This design was run with modified .lib files in place of the original ASAP7 PDK's. Gate delays, capacitances and power were changed (see the excerpt below), so these are not the results of the original ASAP7. The PDK's .lef, .gds and wire RC files are unchanged.

==> src/rtl/add_tc_sched.sv <==
// add_tc_sched
// Round-robin scheduler that shares one 32-bit two's-complement adder among
// NREQ requesters. The grant is combinational, the sum is registered into a
// single-entry output stage, and that stage is tagged with the requester ID
// and a signed-overflow flag.
//
// Parameters
//   NREQ  number of requesters (2..16)
//   IDW   result ID width, derived from NREQ (not meant to be overridden)
//
// Ports
//   clk        rising-edge clock
//   rst        asynchronous, active-high reset
//   req_valid  per-requester valid
//   req_ready  one-hot grant (all zero when the output stage cannot accept)
//   req_a      packed signed operand A, lane i at [32*i+31:32*i]
//   req_b      packed signed operand B, same packing
//   res_valid  output stage holds a result
//   res_ready  consumer accepts the result
//   res_data   signed sum (saturated when ADD_TC_SAT_EN is defined)
//   res_id     index of the requester that produced res_data
//   res_ovf    signed overflow on this add
//   op_cnt     count of accepted requests, wraps at 2^32
//
// Build option
//   ADD_TC_SAT_EN  when defined, res_data clamps to the signed extremes on
//                  overflow; otherwise it is the wrapped sum. res_ovf is
//                  reported either way.
module add_tc_sched #(
    parameter int NREQ = 4,
    localparam int IDW = $clog2(NREQ)
) (
    input  logic                   clk,
    input  logic                   rst,
    input  logic [NREQ-1:0]        req_valid,
    output logic [NREQ-1:0]        req_ready,
    input  logic [NREQ*32-1:0]     req_a,
    input  logic [NREQ*32-1:0]     req_b,
    output logic                   res_valid,
    input  logic                   res_ready,
    output logic signed [31:0]     res_data,
    output logic [IDW-1:0]         res_id,
    output logic                   res_ovf,
    output logic [31:0]            op_cnt
);

    localparam int DATA_W = 32;

    typedef enum logic {
        EMPTY = 1'b0,
        FULL  = 1'b1
    } state_t;

    state_t                    state;
    logic [IDW-1:0]            ptr;

    logic signed [DATA_W-1:0]  a_arr [NREQ];
    logic signed [DATA_W-1:0]  b_arr [NREQ];

    logic                      found;
    logic [IDW-1:0]            gnt_idx;
    logic [NREQ-1:0]           gnt_oh;
    logic [IDW-1:0]            cand;
    int                        cand_i;
    logic                      acc;
    logic                      xfer;

    logic signed [DATA_W-1:0]  a_p0;
    logic signed [DATA_W-1:0]  b_p0;
    logic signed [DATA_W-1:0]  sum_p0;
    logic signed [DATA_W-1:0]  data_p0;
    logic                      ovf_p0;

    // Signed overflow: operands agree in sign but the wrapped sum does not.
    function automatic logic add_ovf(input logic signed [DATA_W-1:0] a,
                                     input logic signed [DATA_W-1:0] b,
                                     input logic signed [DATA_W-1:0] s);
        return (a[DATA_W-1] == b[DATA_W-1]) && (s[DATA_W-1] != a[DATA_W-1]);
    endfunction

`ifdef ADD_TC_SAT_EN
    // Clamp toward the sign of operand A; on overflow both operands share it.
    function automatic logic signed [DATA_W-1:0] sat_s(input logic signed [DATA_W-1:0] wrap,
                                                       input logic                     ovf,
                                                       input logic                     neg);
        if (!ovf)
            return wrap;
        else if (neg)
            return {1'b1, {(DATA_W-1){1'b0}}};
        else
            return {1'b0, {(DATA_W-1){1'b1}}};
    endfunction
`endif

    always_comb begin
        for (int i = 0; i < NREQ; i++) begin
            a_arr[i] = req_a[i*DATA_W +: DATA_W];
            b_arr[i] = req_b[i*DATA_W +: DATA_W];
        end
    end

    // Rotating priority search starting just after the last granted index.
    always_comb begin
        found   = 1'b0;
        gnt_idx = '0;
        cand    = '0;
        cand_i  = 0;
        for (int k = 1; k <= NREQ; k++) begin
            cand_i = int'(ptr) + k;
            if (cand_i >= NREQ)
                cand_i = cand_i - NREQ;
            cand = cand_i[IDW-1:0];
            if (!found && req_valid[cand]) begin
                found   = 1'b1;
                gnt_idx = cand;
            end
        end
        gnt_oh = found ? (NREQ'(1) << gnt_idx) : '0;
    end

    // The output stage can take new data when empty or when it is being drained
    // this cycle; this is the res_ready -> req_ready combinational path.
    assign acc       = (state == EMPTY) || res_ready;
    assign xfer      = found && acc && !rst;
    assign req_ready = xfer ? gnt_oh : '0;

    // Stage 0: operand select and add for the granted requester.
    always_comb begin
        a_p0   = a_arr[gnt_idx];
        b_p0   = b_arr[gnt_idx];
        sum_p0 = a_p0 + b_p0;
        ovf_p0 = add_ovf(a_p0, b_p0, sum_p0);
`ifdef ADD_TC_SAT_EN
        data_p0 = sat_s(sum_p0, ovf_p0, a_p0[DATA_W-1]);
`else
        data_p0 = sum_p0;
`endif
    end

    // Stage 1: registered output and control FSM.
    always_ff @(posedge clk or posedge rst) begin
        if (rst) begin
            state     <= EMPTY;
            res_valid <= 1'b0;
            res_data  <= '0;
            res_id    <= '0;
            res_ovf   <= 1'b0;
            op_cnt    <= '0;
            ptr       <= IDW'(NREQ - 1);
        end else begin
            if (xfer) begin
                res_data <= data_p0;
                res_id   <= gnt_idx;
                res_ovf  <= ovf_p0;
                ptr      <= gnt_idx;
                op_cnt   <= op_cnt + 32'd1;
            end
            case (state)
                EMPTY: begin
                    if (xfer) begin
                        state     <= FULL;
                        res_valid <= 1'b1;
                    end
                end
                FULL: begin
                    if (res_ready && !xfer) begin
                        state     <= EMPTY;
                        res_valid <= 1'b0;
                    end
                end
                default: begin
                    state     <= EMPTY;
                    res_valid <= 1'b0;
                end
            endcase
        end
    end

endmodule

==> config.mk <==
export PLATFORM = asap7
export DESIGN_NAME = add_tc_sched
export DESIGN_NICKNAME = d
export VERILOG_FILES = /design/src/rtl/add_tc_sched.sv
export SDC_FILE = /design/constraint.sdc
export NUM_CORES = 1
export LEC_CHECK = 0
export BC_NLDM_LIB_FILES = /design/modified/asap7sc7p5t_AO_RVT_FF_nldm_211120.lib /design/modified/asap7sc7p5t_INVBUF_RVT_FF_nldm_220122.lib /design/modified/asap7sc7p5t_OA_RVT_FF_nldm_211120.lib /design/modified/asap7sc7p5t_SIMPLE_RVT_FF_nldm_211120.lib /design/modified/asap7sc7p5t_SEQ_RVT_FF_nldm_220123.lib
export BUFFER_PORTS_ARGS = -buffer_cell BUFx4_ASAP7_75t_R
export CAP_MARGIN = 40
export CORE_ASPECT_RATIO = 1.2
export CORE_MARGIN = 1.2
export CORE_UTILIZATION = 40
export CORNER = BC
export CTS_CLUSTER_DIAMETER = 40
export DETAILED_ROUTE_END_ITERATION = 12
export PLACE_DENSITY = 0.6
export SYNTH_ARGS = -nofsm -noshare
export SYNTH_HDL_FRONTEND = slang
export SYNTH_SLANG_ARGS = --single-unit
==> constraint.sdc <==
# times in ps, capacitances in fF
create_clock -name clk -period 730 [get_ports clk]
set_clock_uncertainty 10 [all_clocks]
set_input_delay 73 -clock clk [delete_from_list [all_inputs] [get_ports clk]]
set_output_delay 73 -clock clk [all_outputs]
set_load 1 [all_outputs]
==> asap7_excerpts/config.mk <==
# From asap7/config.mk (excerpt)
# A value set with ?= is a default, which the design's own settings replace.
export DONT_USE_CELLS          = *x1p*_ASAP7* *xp*_ASAP7*
export DONT_USE_CELLS          += SDF* ICG*
export MIN_ROUTING_LAYER       ?= M2
export MIN_CLK_ROUTING_LAYER   ?= M4
export MAX_ROUTING_LAYER       ?= M7
==> asap7_excerpts/tech.lef <==
# From asap7/lef/asap7_tech_1x_201209.lef (excerpt)
LAYER M2
  TYPE ROUTING ;
  DIRECTION HORIZONTAL ;
  WIDTH 0.018 ;
  PITCH 0.045 0.036 ;
END M2
LAYER M3
  TYPE ROUTING ;
  DIRECTION VERTICAL ;
  PITCH 0.036 ;
  WIDTH 0.018 ;
END M3
LAYER M4
  TYPE ROUTING ;
  DIRECTION HORIZONTAL ;
  PITCH 0.048 ;
  WIDTH 0.024 ;
END M4
LAYER M5
  TYPE ROUTING ;
  DIRECTION VERTICAL ;
  PITCH 0.048 ;
  WIDTH 0.024 ;
END M5
LAYER M6
  TYPE ROUTING ;
  DIRECTION HORIZONTAL ;
  PITCH 0.064 ;
  WIDTH 0.032 ;
END M6
LAYER M7
  TYPE ROUTING ;
  DIRECTION VERTICAL ;
  PITCH 0.064 ;
  WIDTH 0.032 ;
  TYPE ROUTING ;
  DIRECTION VERTICAL ;
END M7
# From asap7/lef/asap7sc7p5t_28_R_1x_220121a.lef (excerpt)
SITE asap7sc7p5t
  CLASS CORE ;
  SIZE 0.054 BY 0.270 ;
END asap7sc7p5t
==> asap7_excerpts/setRC.tcl <==
# From asap7/setRC.tcl (excerpt)
# Resistance in kohm and capacitance in fF, per um of wire. Final timing uses extracted values instead.
set_layer_rc -layer M2 -resistance 4.62311E-02 -capacitance 1.84542E-01
set_layer_rc -layer M3 -resistance 3.63251E-02 -capacitance 1.53955E-01
set_layer_rc -layer M4 -resistance 2.03083E-02 -capacitance 1.89434E-01
set_layer_rc -layer M5 -resistance 1.93005E-02 -capacitance 1.71593E-01
set_layer_rc -layer M6 -resistance 1.18619E-02 -capacitance 1.76146E-01
set_layer_rc -layer M7 -resistance 1.25311E-02 -capacitance 1.47030E-01
set_wire_rc -signal -resistance 3.23151E-02 -capacitance 1.73323E-01
set_wire_rc -clock -resistance 5.13971E-02 -capacitance 1.44549E-01
==> asap7_excerpts/modified/cells.lib <==
/* Modified .lib (not the original ASAP7 values) */
/* Excerpt of the modified library that the flow read. Cells: for some kinds of gate, the type with
   the most instances after synthesis of the first run. It also covers part of the worst setup path
   after synthesis of the first run. Some of that path's arcs have their delay table, with only the
   index points near the path's slews and loads. The other tables are samples, cut to their first
   index points. All files have the units and conditions of the first. Everything else is left out.
   */
/* /design/modified/asap7sc7p5t_AO_RVT_FF_nldm_211120.lib (modified) */
library (asap7sc7p5t_AO_RVT_FF_nldm_211120) {
  delay_model : table_lookup;
  capacitive_load_unit (1,ff);
  leakage_power_unit : "1pW";
  time_unit : "1ps";
  voltage_unit : "1V";
  nom_voltage : 0.77;
  lu_table_template (delay_template_7x7_x1) {
    variable_1 : input_net_transition;
    variable_2 : total_output_net_capacitance;
  }
  power_lut_template (power_template_7x7_x1) {
    variable_1 : input_transition_time;
    variable_2 : total_output_net_capacitance;
  }
  cell (AO211x2_ASAP7_75t_R) {
    area : 0.23328;
    leakage_power () {
      value : 259.451;
    }
    pin (Y) {
      direction : output;
      function : "(A1 * A2) + (B) + (C)";
      timing () {
        related_pin : "A1";
        timing_sense : positive_unate;
        timing_type : combinational;
        cell_rise (delay_template_7x7_x1) {
          index_1 ("5, 10, 20");
          index_2 ("1.44, 2.88, 5.76");
          values ( \
            "26.8636, 30.3883, 36.3363", \
            "28.5406, 32.0827, 38.0256", \
            "32.4124, 35.9151, 41.8573" \
          );
        }
      }
      internal_power () {
        related_pin : "C";
        when : "(!A1 * !A2 * !B)";
        rise_power (power_template_7x7_x1) {
          index_1 ("5, 10, 20");
          index_2 ("1.44, 2.88");
          values ( \
            "0.167842, 0.176084", \
            "0.158125, 0.165765", \
            "0.149371, 0.154363" \
          );
        }
      }
    }
    pin (A1) {
      direction : input;
      capacitance : 1.28876;
    }
    pin (A2) {
      direction : input;
      capacitance : 1.22122;
    }
    pin (B) {
      direction : input;
      capacitance : 1.16588;
    }
    pin (C) {
      direction : input;
      capacitance : 1.21784;
    }
  }
}
/* /design/modified/asap7sc7p5t_INVBUF_RVT_FF_nldm_220122.lib (modified) */
library (asap7sc7p5t_INVBUF_RVT_FF_nldm_211120) {
  lu_table_template (delay_template_7x7_x1) {
    variable_1 : input_net_transition;
    variable_2 : total_output_net_capacitance;
  }
  cell (BUFx2_ASAP7_75t_R) {
    area : 0.0729;
    leakage_power () {
      value : 125.249;
    }
    pin (Y) {
      direction : output;
      function : "A";
      timing () {
        related_pin : "A";
        timing_sense : positive_unate;
        timing_type : combinational;
        cell_rise (delay_template_7x7_x1) {
          index_1 ("5, 10");
          index_2 ("1.44, 2.88");
          values ( \
            "11.4214, 13.4798", \
            "12.7938, 14.8469" \
          );
        }
      }
    }
    pin (A) {
      direction : input;
      capacitance : 0.69245;
    }
  }
  cell (INVx1_ASAP7_75t_R) {
    area : 0.04374;
    leakage_power () {
      value : 31.3116;
    }
    pin (Y) {
      direction : output;
      function : "!A";
      timing () {
        related_pin : "A";
        timing_sense : negative_unate;
        timing_type : combinational;
        cell_rise (delay_template_7x7_x1) {
          index_1 ("5, 10");
          index_2 ("23.04, 46.08");
          values ( \
            "63.8098, 124.057", \
            "65.3812, 125.717" \
          );
        }
      }
    }
    pin (A) {
      direction : input;
      capacitance : 0.594833;
    }
  }
}
/* /design/modified/asap7sc7p5t_OA_RVT_FF_nldm_211120.lib (modified) */
library (asap7sc7p5t_OA_RVT_FF_nldm_211120) {
  lu_table_template (delay_template_7x7_x1) {
    variable_1 : input_net_transition;
    variable_2 : total_output_net_capacitance;
  }
  power_lut_template (power_template_7x7_x1) {
    variable_1 : input_transition_time;
    variable_2 : total_output_net_capacitance;
  }
  cell (OA211x2_ASAP7_75t_R) {
    area : 0.11664;
    leakage_power () {
      value : 107.673;
    }
    pin (Y) {
      direction : output;
      function : "(A1 * B * C) + (A2 * B * C)";
      timing () {
        related_pin : "A1";
        timing_sense : positive_unate;
        timing_type : combinational;
        cell_rise (delay_template_7x7_x1) {
          index_1 ("5, 10");
          index_2 ("1.44, 2.88, 5.76");
          values ( \
            "31.5552, 36.2569, 44.0224", \
            "33.8693, 38.415, 46.2178" \
          );
        }
      }
      internal_power () {
        related_pin : "C";
        when : "(!A1 * A2 * B)";
        rise_power (power_template_7x7_x1) {
          index_1 ("5, 10");
          index_2 ("1.44, 2.88, 5.76");
          values ( \
            "0.309595, 0.317688, 0.330145", \
            "0.306724, 0.314543, 0.327108" \
          );
        }
      }
    }
    pin (A1) {
      direction : input;
      capacitance : 0.562813;
    }
    pin (A2) {
      direction : input;
      capacitance : 0.593236;
    }
    pin (B) {
      direction : input;
      capacitance : 0.454498;
    }
    pin (C) {
      direction : input;
      capacitance : 0.465151;
    }
  }
}
/* /design/modified/asap7sc7p5t_SIMPLE_RVT_FF_nldm_211120.lib (modified) */
library (asap7sc7p5t_SIMPLE_RVT_FF_nldm_250407) {
  lu_table_template (delay_template_7x7) {
    variable_1 : input_net_transition;
    variable_2 : total_output_net_capacitance;
  }
  cell (AND2x2_ASAP7_75t_R) {
    area : 0.08748;
    cell_leakage_power : 154.448;
    leakage_power () {
      value : 154.448;
    }
    pin (Y) {
      direction : output;
      function : "(A * B)";
      timing () {
        related_pin : "A";
        timing_sense : positive_unate;
        timing_type : combinational;
        cell_rise (delay_template_7x7) {
          index_1 ("5, 10");
          index_2 ("1.44, 2.88");
          values ( \
            "13.1938, 15.453", \
            "14.0745, 16.3315" \
          );
        }
      }
    }
    pin (A) {
      direction : input;
      capacitance : 0.752151;
    }
    pin (B) {
      direction : input;
      capacitance : 0.767425;
    }
  }
  cell (MAJx2_ASAP7_75t_R) {
    area : 0.13122;
    cell_leakage_power : 191.955;
    leakage_power () {
      value : 191.955;
    }
    pin (Y) {
      direction : output;
      function : "(A * B) + (A * C) + (B * C)";
      timing () {
        related_pin : "A";
        timing_sense : positive_unate;
        timing_type : combinational;
        cell_rise (delay_template_7x7) {
          index_1 ("5, 10");
          index_2 ("1.44, 2.88");
          values ( \
            "25.2862, 29.1983", \
            "27.4838, 31.3899" \
          );
        }
      }
    }
    pin (A) {
      direction : input;
      capacitance : 0.660089;
    }
    pin (B) {
      direction : input;
      capacitance : 1.2507;
    }
    pin (C) {
      direction : input;
      capacitance : 1.07706;
    }
  }
  cell (NAND2x1_ASAP7_75t_R) {
    area : 0.08748;
    cell_leakage_power : 151.157;
    leakage_power () {
      value : 151.157;
    }
    pin (Y) {
      direction : output;
      function : "(!A) + (!B)";
    }
    pin (A) {
      direction : input;
      capacitance : 0.981872;
    }
    pin (B) {
      direction : input;
      capacitance : 0.9833;
    }
  }
  cell (NAND3x1_ASAP7_75t_R) {
    area : 0.16038;
    pin (Y) {
      direction : output;
      function : "(!A) + (!B) + (!C)";
      timing () {
        related_pin : "A";
        timing_sense : negative_unate;
        timing_type : combinational;
        cell_fall (delay_template_7x7) {
          index_1 ("80, 160, 320");
          index_2 ("2.88, 5.76");
          values ( \
            "22.3253, 33.336", \
            "26.0274, 40.7567", \
            "28.2106, 47.5704" \
          );
        }
      }
    }
    pin (A) {
      direction : input;
      capacitance : 1.29282;
    }
    pin (B) {
      direction : input;
      capacitance : 1.25758;
    }
    pin (C) {
      direction : input;
      capacitance : 1.2134;
    }
  }
  cell (NOR2x1_ASAP7_75t_R) {
    area : 0.08748;
    cell_leakage_power : 53.2126;
    leakage_power () {
      value : 53.2126;
    }
    pin (Y) {
      direction : output;
      function : "(!A * !B)";
      timing () {
        related_pin : "A";
        timing_sense : negative_unate;
        timing_type : combinational;
        cell_rise (delay_template_7x7) {
          index_1 ("5, 10");
          index_2 ("0.72, 1.44");
          values ( \
            "11.2577, 14.392", \
            "13.2798, 16.5141" \
          );
        }
      }
    }
    pin (A) {
      direction : input;
      capacitance : 1.44896;
    }
    pin (B) {
      direction : input;
      capacitance : 1.46857;
    }
  }
  cell (OR2x2_ASAP7_75t_R) {
    area : 0.08748;
    pin (Y) {
      direction : output;
      function : "(A) + (B)";
      timing () {
        related_pin : "B";
        timing_sense : positive_unate;
        timing_type : combinational;
        cell_fall (delay_template_7x7) {
          index_1 ("20, 40");
          index_2 ("1.44, 2.88, 5.76");
          values ( \
            "25.3088, 28.283, 33.296", \
            "30.9341, 34.0168, 39.1217" \
          );
        }
      }
    }
    pin (A) {
      direction : input;
      capacitance : 0.643013;
    }
    pin (B) {
      direction : input;
      capacitance : 0.640687;
    }
  }
  cell (OR3x1_ASAP7_75t_R) {
    area : 0.08748;
    pin (Y) {
      direction : output;
      function : "(A) + (B) + (C)";
      timing () {
        related_pin : "B";
        timing_sense : positive_unate;
        timing_type : combinational;
        cell_fall (delay_template_7x7) {
          index_1 ("80, 160");
          index_2 ("1.44, 2.88, 5.76");
          values ( \
            "41.7435, 47.228, 56.5341", \
            "52.8493, 58.5507, 68.0911" \
          );
        }
      }
      timing () {
        related_pin : "C";
        timing_sense : positive_unate;
        timing_type : combinational;
        cell_fall (delay_template_7x7) {
          index_1 ("20, 40");
          index_2 ("1.44, 2.88, 5.76, 11.52");
          values ( \
            "30.3652, 35.5626, 44.582, 61.2818", \
            "33.5804, 38.9279, 48.0747, 64.8382" \
          );
        }
      }
    }
    pin (A) {
      direction : input;
      capacitance : 0.732138;
    }
    pin (B) {
      direction : input;
      capacitance : 0.686769;
    }
    pin (C) {
      direction : input;
      capacitance : 0.72382;
    }
  }
  cell (OR4x1_ASAP7_75t_R) {
    area : 0.10206;
    cell_leakage_power : 75.1191;
    leakage_power () {
      value : 75.1191;
    }
    pin (Y) {
      direction : output;
      function : "(A) + (B) + (C) + (D)";
    }
    pin (A) {
      direction : input;
      capacitance : 0.735762;
    }
    pin (B) {
      direction : input;
      capacitance : 0.687282;
    }
    pin (C) {
      direction : input;
      capacitance : 0.685814;
    }
    pin (D) {
      direction : input;
      capacitance : 0.706096;
    }
  }
  cell (OR5x1_ASAP7_75t_R) {
    area : 0.11664;
    pin (Y) {
      direction : output;
      function : "(A) + (B) + (C) + (D) + (E)";
      timing () {
        related_pin : "D";
        timing_sense : positive_unate;
        timing_type : combinational;
        cell_fall (delay_template_7x7) {
          index_1 ("20, 40, 80");
          index_2 ("2.88, 5.76");
          values ( \
            "51.1418, 61.5181", \
            "54.6155, 65.0014", \
            "59.6266, 70.284" \
          );
        }
      }
    }
    pin (A) {
      direction : input;
      capacitance : 0.635421;
    }
    pin (B) {
      direction : input;
      capacitance : 0.585175;
    }
    pin (C) {
      direction : input;
      capacitance : 0.582931;
    }
    pin (D) {
      direction : input;
      capacitance : 0.583386;
    }
    pin (E) {
      direction : input;
      capacitance : 0.629047;
    }
  }
  cell (TIEHIx1_ASAP7_75t_R) {
    area : 0.04374;
    cell_leakage_power : 1.107;
    leakage_power () {
      value : 1.107;
    }
    pin (H) {
      direction : output;
      function : "1";
    }
  }
  cell (XNOR2x2_ASAP7_75t_R) {
    area : 0.16038;
    cell_leakage_power : 152.821;
    leakage_power () {
      value : 152.821;
    }
    pin (Y) {
      direction : output;
      function : "(A * B) + (!A * !B)";
      timing () {
        related_pin : "B";
        timing_sense : non_unate;
        timing_type : combinational;
        cell_rise (delay_template_7x7) {
          index_1 ("10, 20, 40");
          index_2 ("1.44, 2.88");
          values ( \
            "28.0549, 30.9782", \
            "31.4532, 34.3746", \
            "36.0994, 39.0238" \
          );
        }
      }
    }
    pin (A) {
      direction : input;
      capacitance : 1.12553;
    }
    pin (B) {
      direction : input;
      capacitance : 1.05491;
    }
  }
}
/* /design/modified/asap7sc7p5t_SEQ_RVT_FF_nldm_220123.lib (modified) */
library (asap7sc7p5t_SEQ_RVT_FF_nldm_220123) {
  lu_table_template (delay_template_7x7) {
    variable_1 : input_net_transition;
    variable_2 : total_output_net_capacitance;
  }
  power_lut_template (passive_power_template_7x1) {
    variable_1 : input_transition_time;
  }
  cell (DFFASRHQNx1_ASAP7_75t_R) {
    area : 0.37908;
    leakage_power () {
      value : 232.619;
    }
    pin (QN) {
      direction : output;
      function : "IQN";
      timing () {
        related_pin : "CLK";
        timing_sense : non_unate;
        timing_type : rising_edge;
        cell_rise (delay_template_7x7) {
          index_1 ("5, 10, 20");
          index_2 ("0.72, 1.44, 2.88");
          values ( \
            "35.0967, 38.452, 43.9901", \
            "36.5361, 39.9009, 45.4417", \
            "39.1085, 42.4737, 48.014" \
          );
        }
      }
    }
    pin (CLK) {
      direction : input;
      capacitance : 0.598751;
      internal_power () {
        when : "(!D * !RESETN * !SETN * !QN)";
        rise_power (passive_power_template_7x1) {
          index_1 ("5, 10, 20");
          values ( \
            "0.411435, 0.405482, 0.399716" \
          );
        }
      }
    }
    pin (D) {
      direction : input;
      capacitance : 0.741881;
    }
    pin (RESETN) {
      direction : input;
      capacitance : 0.955462;
    }
    pin (SETN) {
      direction : input;
      capacitance : 1.38571;
    }
    ff (IQN,IQNN) {
      clear : "!SETN";
      clocked_on : "CLK";
      next_state : "!D";
      preset : "!RESETN";
    }
  }
}
The following results are with the modified .lib, not the original.
# == Use of the excerpt's cells after synthesis of the first run ==
# synth_cells_by_type
cell_type,n,area_um2
OA211x2,145,16.913
AO211x2,124,28.927
AND2x2,92,8.048
INVx1,83,3.630
BUFx2,76,5.540
DFFASRHQNx1,71,26.915
NAND2x1,70,6.124
XNOR2x2,48,7.698
OR4x1,21,2.143
OR2x2,21,1.837
OR3x1,20,1.750
NOR2x1,13,1.137
MAJx2,11,1.443
OR5x1,7,0.816
NAND3x1,3,0.481
TIEHIx1,1,0.044
types not in the excerpt (24),349,45.533
all cells,1155,158.980

# == Slew, load and delay along the worst setup path after synthesis of the first run ==
# No wires, ideal clock.
# synth_launch
kind,input -> register
port_arrival_ps,73.0
# synth_arcs
cell_type,pins,edge_in_out,input_transition_ps,fanout,load_fF,arc_delay_ps
INVx1,A->Y,fall->rise,0.0,74,71.83,189.6
NAND3x1,A->Y,rise->fall,425.8,5,3.39,33.6
OR3x1,B->Y,fall->fall,81.0,3,2.32,45.2
OR3x1,C->Y,fall->fall,21.7,5,4.09,39.6
OR5x1,D->Y,fall->fall,30.1,4,3.54,55.3
OR3x1,C->Y,fall->fall,31.5,4,3.06,38.1
OR2x2,B->Y,fall->fall,24.5,2,1.58,26.9
OR5x1,E->Y,fall->fall,10.6,3,2.27,47.1
OR3x1,C->Y,fall->fall,24.0,2,1.69,31.9
XNOR2x2,B->Y,fall->rise,16.4,1,0.74,28.8
# synth_path_end
arrival_ps,609.1
t_required_ps,705.9
slack_ps,96.7

The following results are with the modified .lib, not the original.
==> results of run 1 <==
cell usage in the layout, fill, tap and decap left out, types with 2 or more instances in the layout:
| cell type | count |
|---|---|
| BUFx4 | 334 |
| OA211x2 | 145 |
| AO211x2 | 124 |
| AND2x2 | 92 |
| INVx1 | 85 |
| DFFASRHQNx1 | 71 |
| TIEHIx1 | 71 |
| NAND2x1 | 70 |
| AOI211x1 | 66 |
| XNOR2x2 | 48 |
| AO21x1 | 46 |
| OA21x2 | 43 |
| OAI21x1 | 27 |
| AND3x1 | 22 |
| OR4x1 | 21 |
| OR2x2 | 21 |
| OR3x1 | 20 |
| AND4x1 | 19 |
| AOI21x1 | 17 |
| XOR2x2 | 16 |
| AOI22x1 | 14 |
| AO32x1 | 14 |
| BUFx3 | 14 |
| NOR2x1 | 13 |
| MAJx2 | 11 |
| OA31x2 | 10 |
| BUFx8 | 9 |
| BUFx6f | 9 |
| AO22x1 | 8 |
| OR5x1 | 7 |
| NOR3x1 | 7 |
| AOI221x1 | 6 |
| AO221x1 | 6 |
| INVx2 | 4 |
| AO31x2 | 4 |
| OA33x2 | 3 |
| NAND3x1 | 2 |
per-layer routing:
layer,global-route usage,vias up
M6,0,0
M7,0,-
M2,0.232,7181
M5,0.0320,2
M3,0.203,778
M4,0.0590,149
M1,-,5055
through the flow:
stage / util / setup slack [ps] / hold WS [ps]
floorplan: - / 96.7 / 30.7
global placement: 0.501 / 101 / 32.2
detailed placement: 0.502 / 99.2 / 32.2
CTS: 0.506 / 108 / 32.4
global route: 0.506 / 58.5 / 35.1
finish: 0.506 / 44.7 / 32.3
report_power, final:
part,internal (mW),switching [mW],total [mW]
Sequential,0.253,0.0385,0.292
Clock,0.0817,0.0578,0.140
Combinational,0.788,0.754,1.54
Total,1.12,0.850,1.97
worst max-delay path: stages, from the launching register on:
cell         delay [ps]
DFFASRHQNx1          59
AND2x2               24
OA31x2               33
BUFx6f               23
OA211x2             131
AO211x2              27
NAND2x1              15
INVx1                11
FAx1                 24
INVx1                17
AOI211x1             22
OR5x1                36
AOI211x1             38
OA31x2               51
OR4x1                35
OA211x2              44
flip-flops by register name, summed over array words and instances, names as in the netlist:
register,count
res_valid,1
res_ovf,1
ptr,2
op_cnt,32
res_data,32
state,1
res_id,2
cell families (layout without fill, tap and decap cells):
logic type | Yosys count | count (layout)
buf+inv | 174 | 456
simple gates | 296 | 296
flops | 71 | 71
compound gates | 537 | 537
fa+ha+maj | 12 | 12
xor+xnor | 64 | 64
other cells | 1 | 71
area by class of cell:
type,count,area (um^2)
clock buffer,9,1.57
clock inverter,6,0.306
fill,2115,193
inverter,83,3.65
multi-input combinational,909,121
sequential,71,26.9
tap,160,4.67
tie,71,3.11
timing repair buffer,358,36.9
worst paths after layout:
path                                        from                  endpoint  slack [ps]  cells after the start
max in group asynchronous                    rst  res_data[22]$_DFFE_PP0P_         549                      3
hold / removal             res_id[0]$_DFFE_PP0P_     res_id[0]$_DFFE_PP0P_          32                      1
setup / recovery              ptr[0]$_DFFE_PP1P_  res_data[20]$_DFFE_PP0P_          45                     15
setup reg to reg              ptr[0]$_DFFE_PP1P_  res_data[20]$_DFFE_PP0P_          45                     15
hold reg to reg            res_id[0]$_DFFE_PP0P_     res_id[0]$_DFFE_PP0P_          32                      1
min in group asynchronous                    rst    op_cnt[31]$_DFFE_PP0P_          51                      2
==> results.yml, run 1 <==
placed_design:
  routabilityCongestion: 0.613
  io_buffer_count: 334
  dp_hpwl_um: 3830
  place_area_um2: 197
  dp_cells: 1652
finish:
  final_area_um2: 198
  layout-drive-gt1-share: 0.593
  diodes: 0
  nNetsFinal: 1767
  finalNonFillerCells: 1667
  area_growth_pct: 24.8
timing:
  timing.fmax_ghz: 1.46
  hold_violations: 0
  maxSlewHeadroom: 0.0299
  layout_min_cycle_time_ps: 685
  grt_setup_unrepaired: "false"
  fin_crit_sh: 0.939
  tns_ps: 0
  tightest_slew_ps: 310
  setup_violations: 0
  drv_slew: 0
synthesis:
  yosys.area_share.simple: 0.172
  synth-xor-area-share: 0.0646
  ys.flop_type: "DFFASRHQNx1"
  ys_ff_latch: 71
  yosysMostFrequentCell: "OA211x2"
  avgSynthCellArea_um2: 0.138
  synth_compound_area_frac: 0.515
  netlist_area_um2: 159
  synth.distinct_cells: 40
  yosys_warnings: 1
  synthAdderAreaFrac: 0.0104
  yosysSeqAreaShare: 0.169
  synth_top_area_share: 0.182
  yosysTopAreaCell: "AO211x2"
  ys_top_cells_by_count: "145 x OA211x2, 124 x AO211x2, 92 x AND2x2, 83 x INVx1, 76 x BUFx2"
  ys_top_cells_by_area: "AO211x2 18%, DFFASRHQNx1 17%, OA211x2 11%, AOI211x1 7.3%, AND2x2 5.1%"
  async_flop_share: 1.00
  synthCells: 1155
  synth_comb_area_leader: "compound AO/OA/AOI/OAI gates"
clocking:
  hold_buffers: 0
  clk_pin_slew_ps: 11
  cts-htree-levels: 3
  cts_sinks: 71
  cts_buffers: 9
  cts_tree: "built"
  postCtsSetupBuffers: 0
  cts_resized: 0
  clockBufferDepth: 2
  clock_latency_ps: 38
  cts_root_buf: "BUFx8"
detailed_routing:
  wirelength_um: 4560
  firstDrtPassIters: 4
  routed.top_layer: "M6"
  postRouteAntennaNets: 0
  wl_per_cell_um: 2.74
  m4WireLength_um: 579
  drc: 0
  vias: 13165
  first_iter_violations: 316
  viasPerCell: 7.90
  wl_m3_um: 2050
  m2_length_um: 1720
worst_setup_path:
  cp-end-kind: "flip-flop"
  start_kind: "flip-flop"
  cp_max_fo: 125
  cp.arrival_ps: 707
  required_ps: 751
  crit_type: "flip-flop to flip-flop"
global_routing:
  gr-total-overflow: 0
  grt_pass1_wl_um: 6830
  grt_max_degree: 126
  grt.total_usage: 0.107
  grt_pass1_vias: 12219
floorplan:
  die_y_um: 24.2
  die_area_um2: 499
  start_util: 0.406
  ioPinCount: 335
  num_rows: 80
  core_area_um2: 392
  die_w_um: 20.6
power:
  finalPower_mw: 1.97
  peakVddDrop_mv: 2.27
  p_leak_nw: 159
  power.density_nw_per_um2: 9940
run:
  drv_cap: 0
min_path:
  min_path_type: "flip-flop to flip-flop"
status:
  outcome: "finished clean"
Power figures use the tool's default switching activity.
==> run 2: changes to the inputs <==
PLACE_DENSITY = 0.63   (was 0.6)
clock period = 560 ps   (was 730 ps; I/O delays follow)
The following results are with the modified .lib, not the original.
==> run 2 against run 1 <==
  * Clock power grew 29%
  * Global-route usage increased by 0.070 points
  * Utilization is 2.3 points higher
  * Sequential power up 29%
  * Via count rose by 3.0%
  * Worst hold slack improved by 0.34 ps
==> results.yml, run 2 (synthesized netlist as in run 1, its figures left out) <==
finish:
  reg_top3: "op_cnt x32, res_data x32"
  layout_common_cells: "334 x BUFx4, 145 x OA211x2, 124 x AO211x2"
  nNetsFinal: 1860
  diodes: 0
  nFillCells: 2099
  layout-drive-gt1-share: 0.616
  area_growth_pct: 30.5
  final_common_cell: "BUFx4"
clocking:
  cts_root_buf: "BUFx8"
  clk_pin_slew_ps: 11
  cts_sinks: 71
  cts-htree-levels: 3
  clockBufferDepth: 2
  cts_tree: "built"
  cts_buffers: 9
  clock_latency_ps: 37
global_routing:
  grt_pass1_wl_um: 6930
  grt.total_usage: 0.108
  gr-total-overflow: 0
  grt_max_degree: 78
  grt_pass1_vias: 12717
timing:
  layout_min_cycle_time_ps: 554
  hold_violations: 0
  maxSlewHeadroom: 0.534
  fin_crit_sh: 0.990
  drv_slew: 0
  grt_setup_unrepaired: "false"
  tightest_slew_ps: 149
  timing.fmax_ghz: 1.80
  whs_ps: 32.7
  setup_violations: 0
floorplan:
  num_rows: 80
  die_y_um: 24.2
  die_w_um: 20.6
  die_area_um2: 499
  ioPinCount: 335
  start_util: 0.406
  core_area_um2: 392
power:
  peakVddDrop_mv: 3.06
  power.density_nw_per_um2: 13400
  p_leak_nw: 170
  finalPower_mw: 2.77
min_path:
  hold_start: "res_id[1]$_DFFE_PP0P_"
  min_path_type: "flip-flop to flip-flop"
detailed_routing:
  drc: 0
  wl_per_cell_um: 2.60
  m4WireLength_um: 567
  m2_length_um: 1760
  wirelength_um: 4580
  postRouteAntennaNets: 0
  firstDrtPassIters: 4
  viasPerCell: 7.70
  wl_m3_um: 2060
  first_iter_violations: 300
  vias: 13558
worst_setup_path:
  cp-end-kind: "flip-flop"
  required_ps: 574
  cp.arrival_ps: 568
  cp-startpoint: "ptr[1]$_DFFE_PP1P_"
  cp_max_fo: 77
  crit_type: "flip-flop to flip-flop"
  timing.rr.start: "ptr[1]$_DFFE_PP1P_"
  start_kind: "flip-flop"
placed_design:
  dp_hpwl_um: 3930
  io_buffer_count: 334
  routabilityCongestion: 0.609
status:
  outcome: "finished clean"
run:
  drv_cap: 0
==> run 2: cell types whose count changed in the layout (fill, tap and decap cells not counted) <==
cell / before / now
BUFx12: 0 / 1
BUFx3: 14 / 95
BUFx6f: 9 / 20
INVx1: 85 / 86
==> run 2: final timing paths <==
path / to / slack, ps / depth (start not counted)
setup / recovery: res_ovf$_DFFE_PP0P_ / 6 / 13
hold / removal: res_id[1]$_DFFE_PP0P_ / 33 / 1
setup reg to reg: res_ovf$_DFFE_PP0P_ / 6 / 13
hold reg to reg: res_id[1]$_DFFE_PP0P_ / 33 / 1
max in group asynchronous: ptr[0]$_DFFE_PP1P_ / 452 / 3
min in group asynchronous: op_cnt[23]$_DFFE_PP0P_ / 35 / 3
==> run 2: metrics by stage <==
stage / cell area, um^2 / std cells / setup slack [ps] / TNS, ps / utilization
2_1_floorplan: 162 / 1225 / 1.66 / 0 / -
3_3_place_gp: 204 / 1734 / -3.82 / -3.82 / 0.521
3_5_place_dp: 205 / 1735 / -5.57 / -5.57 / 0.522
4_1_cts: 206 / 1751 / 6.43 / 0 / 0.527
5_1_grt: 207 / 1761 / 3.82 / 0 / 0.529
6_report: 207 / 1761 / 5.55 / 0 / 0.529
==> run 2: worst max-delay path, stage by stage, from the launching register on <==
cell and delay [ps]:
DFFASRHQNx1 53, INVx2 15, OAI21x1 21, BUFx12 27, BUFx3 35, OA211x2 75, AO211x2 36, AND2x2 21
AOI22x1 16, OA31x2 44, OA21x2 34, OA211x2 37, AO221x1 30, OA31x2 34
==> run 2: what timing repair did <==
item | in CTS | in global routing
endpoints found under the hold margin | 0 | 0
setup buffers | 0 | 10
endpoints found under the setup margin | 0 | 15
hold buffers | 0 | 0
resized for setup | 0 | 3
==> run 2: power breakdown <==
part	switching [mW]	internal, mW	leakage (nW)
logic	1.02	1.19	158
registers	0.0487	0.330	10.3
clock network	0.0747	0.107	2.11
total	1.14	1.63	170
==> run 2: routing by layer <==
| layer | global-route usage | share of wire | up-vias |
|---|---|---|---|
| M3 | 0.205 | 0.45 | 832 |
| M4 | 0.0544 | 0.12 | 158 |
| M1 | - | - | 5242 |
| M5 | 0.0295 | 0.042 | 0 |
| M6 | 0 | 0 | 0 |
| M7 | 0 | 0 | - |
| M2 | 0.239 | 0.38 | 7326 |
==> run 2: final cells by class <==
type / instances / area (um^2) / share of cell area
multi-input combinational: 909 / 121 / 0.585
timing repair buffer: 451 / 45.8 / 0.221
sequential: 71 / 26.9 / 0.130
tap: 160 / 4.67 / 0.0225
inverter: 83 / 3.66 / 0.0176
tie: 71 / 3.11 / 0.0150
clock buffer: 9 / 1.57 / 0.00759
clock inverter: 7 / 0.335 / 0.00162
==> run 3: changes to the inputs <==
GPL_TIMING_DRIVEN = 0   (was default)
The following results are with the modified .lib, not the original.
==> run 3 against run 2 <==
  * Die area did not move
  * Largest cell class unchanged
  * Clock power grew 4%
  * Non-clock buffer count fell by 5
  * Sequential power about the same
  * Final area down 0.98%
  * Flip-flop and latch count did not move
  * Utilization shrank 0.52 points
  * Global-route usage increased by 1.1 points
  * Via count increased by 2.7%
  * Largest power group unchanged
==> results.yml, run 3 (synthesized netlist as in run 1, its figures left out) <==
timing:
  tns_ps: 0
  whs_ps: 29.1
  timing.fmax_ghz: 1.82
  hold_violations: 0
  setup_violations: 0
  tightest_slew_ps: 86.8
  fin_crit_sh: 0.979
  layout_min_cycle_time_ps: 548
  maxSlewHeadroom: 0.729
  drv_slew: 0
detailed_routing:
  wirelength_um: 5090
  firstDrtPassIters: 4
  vias: 13919
  drc: 0
  first_iter_violations: 181
  postRouteAntennaNets: 0
  viasPerCell: 7.93
  wl_per_cell_um: 2.90
global_routing:
  gr-total-overflow: 0
  grt_max_degree: 37
  grt.total_usage: 0.119
  grt_pass1_wl_um: 7450
  grt_pass1_vias: 12812
finish:
  finalNonFillerCells: 1756
  area_growth_pct: 29.2
  final_area_um2: 205
  nFillCells: 2145
  diodes: 0
  layout-drive-gt1-share: 0.617
  final_util: 0.524
  layout_common_cells: "334 x BUFx4, 145 x OA211x2, 124 x AO211x2"
  reg_top3: "op_cnt x32, res_data x32"
  final_common_cell: "BUFx4"
  nNetsFinal: 1855
worst_setup_path:
  critPathMostFrequentCell: "OA211x2"
  start_kind: "flip-flop"
  cp-end-kind: "flip-flop"
  cpLargestDelayFamily: "compound AO/OA/AOI/OAI gates"
  crit_type: "flip-flop to flip-flop"
  slowest_delay_ps: 57
  cp_cell_sequence: "BUFx3 > AND2x2 > OA31x2 > BUFx3 > BUFx2 > OA211x2 > AOI211x1 > AOI21x1 > OA211x2 > OA211x2 > OA211x2 > OA31x2 > OR4x1 > OA211x2"
  cp.arrival_ps: 570
  required_ps: 582
  cp.buffers_inverters: 3
  cp_max_fo: 10
  critPathSlowestCell: "OA211x2"
floorplan:
  die_w_um: 20.6
  num_rows: 80
  ioPinCount: 335
  die_y_um: 24.2
  die_area_um2: 499
  core_area_um2: 392
  start_util: 0.406
min_path:
  min_path_type: "primary input to asynchronous set/reset pin"
placed_design:
  place_area_um2: 201
  dp_cells: 1721
  dp_hpwl_um: 4460
  routabilityCongestion: 0.639
  io_buffer_count: 334
clocking:
  cts-htree-levels: 3
  cts_tree: "built"
  cts_buffers: 9
  clk_pin_slew_ps: 11
  clockBufferDepth: 2
  clock_latency_ps: 37
  hold_buffers: 0
  cts_sinks: 71
  cts_root_buf: "BUFx8"
power:
  p_leak_nw: 166
  peakVddDrop_mv: 2.84
  power.density_nw_per_um2: 12900
run:
  drv_cap: 0
status:
  outcome: "finished clean"
-- run 3: cell types whose count changed in the layout (fill, tap and decap cells not counted), sizes merged --
cell and change:
BUF -5
-- run 3: cell type report --
class	instances	area (um^2)	area share
Tie cell	71	3.11	0.0151
Clock inverter	7	0.452	0.00220
Inverter	83	3.66	0.0178
Multi-Input combinational cell	909	121	0.590
Buffer	91	7.41	0.0361
Clock buffer	9	1.57	0.00767
Tap cell	160	4.67	0.0227
Sequential cell	71	26.9	0.131
Timing Repair Buffer	355	36.4	0.177
-- run 3: metal layers --
layer	vias to the layer above	GRT usage	wire (um)
M1	5233	-	-
M2	7622	0.248	1820
M4	150	0.0603	663
M7	-	0	0
M3	914	0.244	2420
M5	0	0.0284	191
M6	0	0	0
-- run 3: repair_timing --
action                                  CTS  global route
gates cloned                              0             0
setup buffers                            10             9
gates resized for setup                   5             7
endpoints found under the setup margin   22            10
pin swaps                                 6            10
-- run 3: worst paths after layout --
path                                       start                       end  slack (ps)  cells past startpoint
max                           ptr[0]$_DFFE_PP1P_  res_data[20]$_DFFE_PP0P_          12                     14
min                                          rst    op_cnt[30]$_DFFE_PP0P_          29                      2
max reg2reg                   ptr[0]$_DFFE_PP1P_  res_data[20]$_DFFE_PP0P_          12                     14
min reg2reg                res_id[1]$_DFFE_PP0P_     res_id[1]$_DFFE_PP0P_          32                      1
max in group asynchronous                    rst  res_data[24]$_DFFE_PP0P_         441                      4
min in group clk           res_id[1]$_DFFE_PP0P_     res_id[1]$_DFFE_PP0P_          32                      1
-- run 3: stage by stage --
step	total power [mW]	setup slack (ps)
global route	2.74	-0.336
CTS	2.65	0.568
global placement	2.43	-63.5
finish	2.66	11.5
detailed placement	2.44	-64.2
floorplan	2.00	1.66
-- run 3: report_power, final --
group / switching (mW) / internal (mW) / total [mW] / leakage, nW
Clock: 0.0793 / 0.109 / 0.188 / 2.24
Combinational: 1.02 / 1.08 / 2.09 / 154
Sequential: 0.0480 / 0.329 / 0.378 / 10.3
